==> config.mk <==
export PLATFORM = asap7
export DESIGN_NAME = loadable_modn_counter
export DESIGN_NICKNAME = d
export VERILOG_FILES = /design/src/rtl/loadable_modn_counter.sv
export SDC_FILE = /design/constraint.sdc
export NUM_CORES = 1
export LEC_CHECK = 0
export BUFFER_PORTS_ARGS = -buffer_cell BUFx2_ASAP7_75t_R
export CORE_MARGIN = 1.5
export CORE_UTILIZATION = 45
export CORNER = WC
export DETAILED_ROUTE_END_ITERATION = 8
export PLACE_DENSITY = 0.82
export SLEW_MARGIN = 20
export SYNTH_ARGS = -nofsm -noshare
export SYNTH_HDL_FRONTEND = slang
export SYNTH_SLANG_ARGS = --single-unit
==> constraint.sdc <==
# times in ps, capacitances in fF
create_clock -name clk -period 290 [get_ports clk]
set_input_delay 29 -clock clk [delete_from_list [all_inputs] [get_ports clk]]
set_output_delay 29 -clock clk [all_outputs]
set_load 0.5 [all_outputs]
==> src/rtl/loadable_modn_counter.sv <==
// Loadable modulo-N up/down counter with count enable, cascade-friendly
// terminal count, registered wrap pulse and out-of-range load flag.
// Count stays within 0..MODULUS-1 for any input sequence after reset.
module loadable_modn_counter #(
    parameter int WIDTH   = 4,
    parameter int MODULUS = 12
) (
    input  logic             clk,
    input  logic             rst,
    input  logic             en,
    input  logic             load,
    input  logic             up_dn,
    input  logic [WIDTH-1:0] data,
    output logic [WIDTH-1:0] count,
    output logic             tc,
    output logic             wrap,
    output logic             load_err
);

    // Reject moduli that cannot be represented or make no sense as a range.
    if (MODULUS < 2 || MODULUS > (2 ** WIDTH)) begin : g_bad_modulus
        $error("loadable_modn_counter: MODULUS %0d illegal for WIDTH %0d", MODULUS, WIDTH);
    end

    localparam logic [WIDTH-1:0] MAX_VAL = WIDTH'(MODULUS - 1);
    // One extra bit so MODULUS == 2**WIDTH is representable for the range check.
    localparam logic [WIDTH:0]   MOD_EXT = (WIDTH + 1)'(MODULUS);

    logic [WIDTH-1:0] r_count;
    logic             r_wrap;
    logic             r_load_err;

    logic [WIDTH-1:0] w_count_nxt;
    logic             w_wrap_nxt;
    logic             w_load_err_nxt;
    logic             w_data_ok;
    logic             w_at_max;
    logic             w_at_min;

    assign w_data_ok = ({1'b0, data} < MOD_EXT);
    assign w_at_max  = (r_count == MAX_VAL);
    assign w_at_min  = (r_count == '0);

    // Next-state selection: load beats count enable, otherwise hold.
    always_comb begin
        w_count_nxt    = r_count;
        w_wrap_nxt     = 1'b0;
        w_load_err_nxt = 1'b0;
        if (load) begin
            w_count_nxt    = w_data_ok ? data : '0;
            w_load_err_nxt = ~w_data_ok;
        end else if (en) begin
            if (up_dn) begin
                // Explicit compare keeps wrap correct even when MODULUS == 2**WIDTH.
                w_count_nxt = w_at_max ? '0 : r_count + 1'b1;
                w_wrap_nxt  = w_at_max;
            end else begin
                w_count_nxt = w_at_min ? MAX_VAL : r_count - 1'b1;
                w_wrap_nxt  = w_at_min;
            end
        end
    end

    // State register; reset also cancels any pending wrap or load_err pulse.
    always_ff @(posedge clk or negedge rst) begin
        if (!rst) begin
            r_count    <= '0;
            r_wrap     <= 1'b0;
            r_load_err <= 1'b0;
        end else begin
            r_count    <= w_count_nxt;
            r_wrap     <= w_wrap_nxt;
            r_load_err <= w_load_err_nxt;
        end
    end

    // Terminal count is combinational so a downstream en can be fed directly.
    assign tc       = en & ~load & ((up_dn & w_at_max) | (~up_dn & w_at_min));
    assign count    = r_count;
    assign wrap     = r_wrap;
    assign load_err = r_load_err;

endmodule

Yosys cells after proc, flatten, opt, wreduce, memory -nomap -nowiden
Index checks and enable logic that the tools add are counted.
{"block": "totals", "elab_cells": 27, "output_inout_bits": 7, "in_bits": 9, "ff_bits": 6}
{"block": "classes", "mux": 10, "n_eq_ne": 1, "n_lt_le_gt_ge": 1, "reduce_logical": 2, "add_sub_neg": 2, "bitwise": 8}
{"cell": "$mux 4", "count": 6}
{"cell": "$add 4x1->4 const B", "count": 1}
{"cell": "$and 1x1->1", "count": 4}
{"cell": "$eq 4x4->1 const B", "count": 1}
{"cell": "$logic_not 4->1", "count": 1}
{"cell": "$lt 4x4->1 const B", "count": 1}
{"cell": "$mux 1", "count": 4}
{"cell": "$sub 4x1->4 const B", "count": 1}
{"cell": "$not 1->1", "count": 3}
{"cell": "$reduce_bool 2->1", "count": 1}
{"cell": "$or 1x1->1", "count": 1}

Longest topological paths before layout
Gate-level depths: netlist (run 1).
{"block": "depth", "depth_word": 5, "depth_mapped": 5, "ltp_nobuf": 4}

Worst setup path before layout (run 1)
OpenSTA, ideal clock, no wires.
{"block": "synth_timing", "path_type": "register -> register", "start": "reg r_count[1] (netlist: count[1])", "end": "reg r_count[3] (netlist: count[3])", "path_buffers": 0, "setup_ps": 33.8, "t_arrival_ps": 270.1, "path_stages_with_launch": 5, "t_required_ps": 256.2, "setup_slack_ps": -13.9, "synth_period_minus_slack_ps": 303.9, "path_cell_list": "DFFASRHQNx1 AND2x4 AND4x1 AO211x2 AO21x2"}
{"block": "synth_via", "elab_chain_cells": 5, "word_cells_on_any_way": 9, "classes_between": "2 x add/sub; 1 x eq/ne; 5 x mux; 1 x reduce/logical"}
{"item": "start: declaration", "line_no": "29", "text": "logic [WIDTH-1:0] r_count;"}
{"item": "start signal: assignment", "line_no": "71", "text": "r_count <= w_count_nxt;"}
{"item": "$sub 4x1->4 (tied with other cells)", "line_no": "58", "text": "w_count_nxt = w_at_min ? MAX_VAL : r_count - 1'b1;"}
{"item": "$mux 4 (on tied branches)", "line_no": "58, 55"}
{"item": "$mux 4 (*)", "line_no": "53", "text": "if (up_dn) begin"}
{"item": "$mux 4 (*)", "line_no": "52", "text": "end else if (en) begin"}
{"item": "$mux 4 (*)", "line_no": "49", "text": "if (load) begin"}
Mark *: on every way between the ends. The rest lies on a longest branch, timed or not. The select of a mux whose other input is x is not followed.
A chain may end at the register's enable or synchronous reset.

Worst setup path after layout (run 1)
{"block": "layout_timing", "start": "reg r_count[0] (netlist: count[0])", "end": "out tc"}
{"block": "layout_via", "elab_chain_cells": 4, "word_cells_on_any_way": 6, "classes_between": "1 x eq/ne; 4 x bitwise; 1 x reduce/logical"}
{"item": "$eq 4x4->1 / $logic_not 4->1 (equally long branches)", "line_no": "41, 42"}
{"item": "$and 1x1->1", "line_no": "78", "text": "assign tc = en & ~load & ((up_dn & w_at_max) | (~up_dn & w_at_min));"}
{"item": "$or 1x1->1 (*)", "line_no": "78"}
{"item": "$and 1x1->1 (*)", "line_no": "78"}
{"item": "end: declaration", "line_no": "15", "text": "output logic tc,"}
Mark *: on every way between the ends. The rest lies on a longest branch, timed or not.

==> results.toml, run 1 <==
[floorplan]
dieHeight_um = 7.06
io_pins = 16
initial_utilization_pct = 48.6
die_area_um2 = 49.9
design.core.area_um2 = 15.3
die_w_um = 7.06
placementRows = 14

[run_status]
failed_checks = "setup timing"
status = "finished, violations left"

[timing]
finalClockSkew_ps = 3.06
finalHoldViolCount = 0
worst-slew-pin-transition_ps = 79.3
rsz0062_at_grt = "yes"
slew_viol_final = 0
slew_headroom_pct = 75.2
finalWorstSetupSlack_ps = -53.9
fmax_ghz = 2.91
period_needed_ps = 344
setup_viol = 6
period_share_pct = 119

[worst_hold_path]
hold_class = "in2reg"

[critical_path]
crit_family = "flip-flops"
cp_data_required_time_ps = 261
path_buf_inv = 2
crit_type = "reg2out"
end_kind = "primary output"
worstPathMaxFanout = 4
cp_cell_sequence = "BUFx6f > AND2x4 > AND3x1 > OA211x2 > BUFx3"
critPathArrivalTime_ps = 315
crit_slowest_cell = "DFFASRHQNx1"
crit_path_max_incr_delay_ps = 91
cp-start-kind = "flop"

[global_route]
grt_pass1_vias = 571
grt_max_degree = 9
grtUsageTotal_pct = 3.97
grt-ovfl-total = 0
grt_pass1_wl_um = 253

[final_layout]
area_growth_pct = 38.6
final_cell_mix = "22 x BUFx2, 8 x INVx1, 6 x DFFASRHQNx1, 6 x TIEHIx1, 5 x AND3x1"
fin_area_um2 = 10.3
fin_nets = 96
layout_commonest_cell = "BUFx2"
num_antenna_cells = 0
drive_gt1_share_pct = 52.9
fin_cells = 113
fin_util_pct = 67.3

[placement]
gp_congestion = 0.480
dp.cells = 103
io_buffers = 15
dpl_worst_slack_ps = -14.7
dp_hpwl_um = 117
placed_area_um2 = 9.33

[pwr]
power_density_mw_per_mm2 = 6510
power_frac_comb_pct = 50.1
netSwitchingPower_mw = 0.0230
peakVddDrop_mv = 1.89
power_leakage_nw = 104
p_clk_share_pct = 22.4
total_power_mw = 0.0671
sw_frac_of_total_pct = 34.3
power.internal_mw = 0.0440
power_frac_seq_pct = 27.5

[clock_tree]
numCtsBuffers = 3
cts.reportedPaths.clkPinSlew_ps = 19
cts_root_buf = "BUFx2"
cts.sinks = 6
htreeDepth = 1
cts_tree = "built"
clockBufferDepth = 2
worstSkewPairLatency_ps = 53

[routing]
wl_m3_um = 78
route.detailed.drc = 0
drt-pass1-iter-count = 2
ant_nets = 0
wl_um = 146
viasPerCell = 5.07
wl_per_cell_um = 1.29
via_count = 573
drtIter0Drc = 17
wl_m4_um = 16
m2_length_um = 46

[synthesis]
synth-seq-cells = 6
yosysUniqueCellTypes = 26
synthArstFlopShare_pct = 100
syn_area_um2 = 7.44
syn_inst = 57
synth_ff_type = "DFFASRHQNx1"
synth-seq-area-share_pct = 30.6
synth_area_per_cell_um2 = 0.130
ys_warn_count = 1

[job]
max-cap-violations = 0
path summary, 6_finish.rpt:
check	cells after the start	to	slack, ps	from
setup / recovery	5	tc	-54	count[0]
hold / removal	2	load_err	7	data[2]
setup reg to reg	7	count[1]	-44	count[0]
hold reg to reg	1	wrap	157	count[2]
max in group asynchronous	3	count[0]	256	rst
min in group asynchronous	3	wrap	17	rst
logic make-up after synthesis:
family | synth area share, %
xor+xnor | 6.86
flops | 30.6
other cells | 0.588
buf+inv | 14.9
compound gates | 24.9
simple gates | 22.2
power by group through the flow:
| stage | logic, mW | clock network (mW) | registers (mW) |
|---|---|---|---|
| 4_1_cts | 0.0313 | 0.0151 | 0.0184 |
| 2_1_floorplan | 0.0215 | 0 | 0.0189 |
| 3_5_place_dp | 0.0279 | 0 | 0.0190 |
| 5_1_grt | 0.0353 | 0.0163 | 0.0186 |
| 6_report | 0.0336 | 0.0151 | 0.0185 |
| 3_3_place_gp | 0.0276 | 0 | 0.0189 |
layer usage:
metal / share of wire [%] / track usage, % / vias to the layer above
M1: - / - / 231
M4: 11 / 2.33 / 12
M6: 0 / 0 / 0
M2: 32 / 7.55 / 293
M7: 0 / 0 / -
M5: 2.7 / 1.44 / 0
M3: 53 / 8.06 / 37
area by class of cell:
| cell class | instances | area, um^2 |
|---|---|---|
| tie cells | 6 | 0.262 |
| fillers | 81 | 5.00 |
| multi-input cells | 34 | 4.07 |
| clock buffers | 3 | 0.219 |
| inverters | 11 | 0.525 |
| repair buffers | 25 | 2.14 |
| well taps | 28 | 0.816 |
| flip-flops and latches | 6 | 2.27 |
what timing repair did:
action                     in CTS  in global routing
hold buffers                    2                  0
setup endpoints to repair       2                  6
resized for setup               2                  8
pin swaps                       1                  3
hold endpoints to repair        6                  0
setup buffers                   4                  1
synthesized netlist by cell type (2+ instances only):
cell type	n	area [um^2]
INVx2	2	0.117
DFFASRHQNx1	6	2.27
NAND2x1	3	0.262
AND2x2	3	0.262
BUFx6f	2	0.292
AO21x2	2	0.204
INVx1	9	0.394
AO32x1	2	0.233
AO31x2	2	0.467
AND3x1	5	0.437
NOR2x1	4	0.350
AO21x1	3	0.262
per-stage QoR:
step / hold WS (ps) / TNS [ps]
3_3_place_gp: 28.6 / -19.8
4_1_cts: 6.67 / -134
2_1_floorplan: 0.752 / -28.3
5_1_grt: 6.14 / -222
6_report: 7.31 / -160
3_5_place_dp: 29.2 / -27.1
flip-flops by register name, indices dropped and copies added (netlist names):
| register | cells |
|---|---|
| wrap | 1 |
| count | 4 |
| load_err | 1 |
(Power assumes the default switching activity.)
==> inputs of run 2 (changes only) <==
CORE_UTILIZATION = 46   (was 45)
PLACE_DENSITY = 0.75   (was 0.82)
==> results.toml, run 2 (same netlist as run 1, synthesis figures left out) <==
[run_status]
status = "finished, violations left"
failed_checks = "setup timing"

[timing]
finalHoldViolCount = 0
setup_tns_ps = -133
slew_viol_final = 0
period_needed_ps = 343
period_share_pct = 118
whs_ps = 7.92
finalWorstSetupSlack_ps = -52.5
setup_viol = 4
slew_headroom_pct = 76.3
fmax_ghz = 2.92
finalClockSkew_ps = 4.12
worst-slew-pin-transition_ps = 75.7
rsz0062_at_grt = "yes"

[clock_tree]
cts.sinks = 6
clockBufferDepth = 2
cts.reportedPaths.clkPinSlew_ps = 18
htreeDepth = 1
cts_root_buf = "BUFx2"
numCtsBuffers = 3
worstSkewPairLatency_ps = 53
cts_tree = "built"

[routing]
wl_per_cell_um = 1.18
wl_m3_um = 63
viasPerCell = 4.94
highest_layer = "M5"
drtIter0Drc = 26
wl_um = 135
ant_nets = 0
m2_length_um = 49
route.detailed.drc = 0
via_count = 563
drt-pass1-iter-count = 2
wl_m4_um = 13

[critical_path]
critPathArrivalTime_ps = 314
r2r_cells = 7
r2r_start = "count[0]"
rrSetupSlack_ps = -39
crit_type = "reg2out"
crit_family = "flip-flops"
crit_path_max_incr_delay_ps = 91
cp_cell_sequence = "BUFx6f > AND2x4 > AND3x1 > OA211x2 > BUFx3"
timing.rr.end = "count[1]"
cp-start-kind = "flop"
path_buf_inv = 2
cp_data_required_time_ps = 261
worstPathMaxFanout = 4
crit_slowest_cell = "DFFASRHQNx1"
end_kind = "primary output"

[final_layout]
final_cell_mix = "22 x BUFx2, 9 x INVx1, 6 x DFFASRHQNx1, 6 x TIEHIx1, 5 x AND3x1"
fin_area_um2 = 10.4
fin_util_pct = 68.7
fin_nets = 97
num_antenna_cells = 0
fill_cells = 87
drive_gt1_share_pct = 52.3
largest_reg_flops = 4
fin_cells = 114
area_growth_pct = 39.6
layout_commonest_cell = "BUFx2"

[placement]
dpl_worst_slack_ps = -18.2
dp_hpwl_um = 110
io_buffers = 15
placed_area_um2 = 9.42
gp_congestion = 0.476
dp.cells = 104

[floorplan]
die_w_um = 7.02
initial_utilization_pct = 49.2
dieHeight_um = 7.02
design.core.area_um2 = 15.1
die_area_um2 = 49.3
placementRows = 14
io_pins = 16

[worst_hold_path]
hold_class = "in2reg"
worstHoldStart = "data[3]"
hold_end = "load_err"
hold_depth = 2

[pwr]
total_power_mw = 0.0671
power_leakage_nw = 106
power_density_mw_per_mm2 = 6470
peakVddDrop_mv = 1.98

[job]
max-cap-violations = 0

[global_route]
grt_max_degree = 9
grt-ovfl-total = 0
grtUsageTotal_pct = 3.73
grt_pass1_wl_um = 231
grt_pass1_vias = 563
-- run 2: changes by cell type in the layout (fill, tap and decap cells not counted) --
cell,change
BUFx3,+1
INVx1,+1
INVx2,-1
-- run 2: worst register-to-register path, delay by kind of cell (launching register included) --
family                 cells  stage delay (ps)
flip-flops                 1               91
buffers and inverters      3               90
XOR/XNOR                   2               53
AND/OR/NAND/NOR            1               36
AO/OA/AOI/OAI              1               33
-- run 2: cell type report --
cell class,instances,area (um^2),area share [%]
well taps,28,0.816,7.87
inverters,11,0.510,4.92
multi-input cells,34,4.07,39.2
repair buffers,26,2.23,21.5
clock buffers,3,0.219,2.11
flip-flops and latches,6,2.27,21.9
tie cells,6,0.262,2.53
-- run 2: how the worst max path moves through the flow --
stage             start        to  slack (ps)  depth (start not counted)
2_1_floorplan  count[1]  count[3]         -10                          4
3_3_place_gp   count[1]  count[2]         -13                          5
3_5_place_dp   count[1]  count[2]         -18                          5
4_1_cts        count[0]        tc         -53                          5
5_1_grt        count[1]        tc         -63                          4
6_report       count[0]        tc         -53                          5
-- run 2: per-layer routing --
layer / GRT usage, % / vias up
M3: 7.35 / 34
M1: - / 234
M5: 2.22 / 0
M6: 0 / 0
M7: 0 / -
M2: 6.72 / 282
M4: 2.10 / 13
-- run 2: report_power, final --
group / internal [mW] / leakage [nW] / switching, mW
Sequential: 0.0165 / 12.8 / 0.00189
Combinational: 0.0197 / 90.3 / 0.0138
Clock: 0.00817 / 2.83 / 0.00695
Total: 0.0443 / 106 / 0.0227
-- run 2: what timing repair did --
item / 4_1_cts / 5_1_grt
hold buffers: 2 / 0
setup buffers: 4 / 1
endpoints found under the setup margin: 3 / 6
pin swaps: 1 / 1
endpoints found under the hold margin: 6 / 0
gates resized for setup: 2 / 7
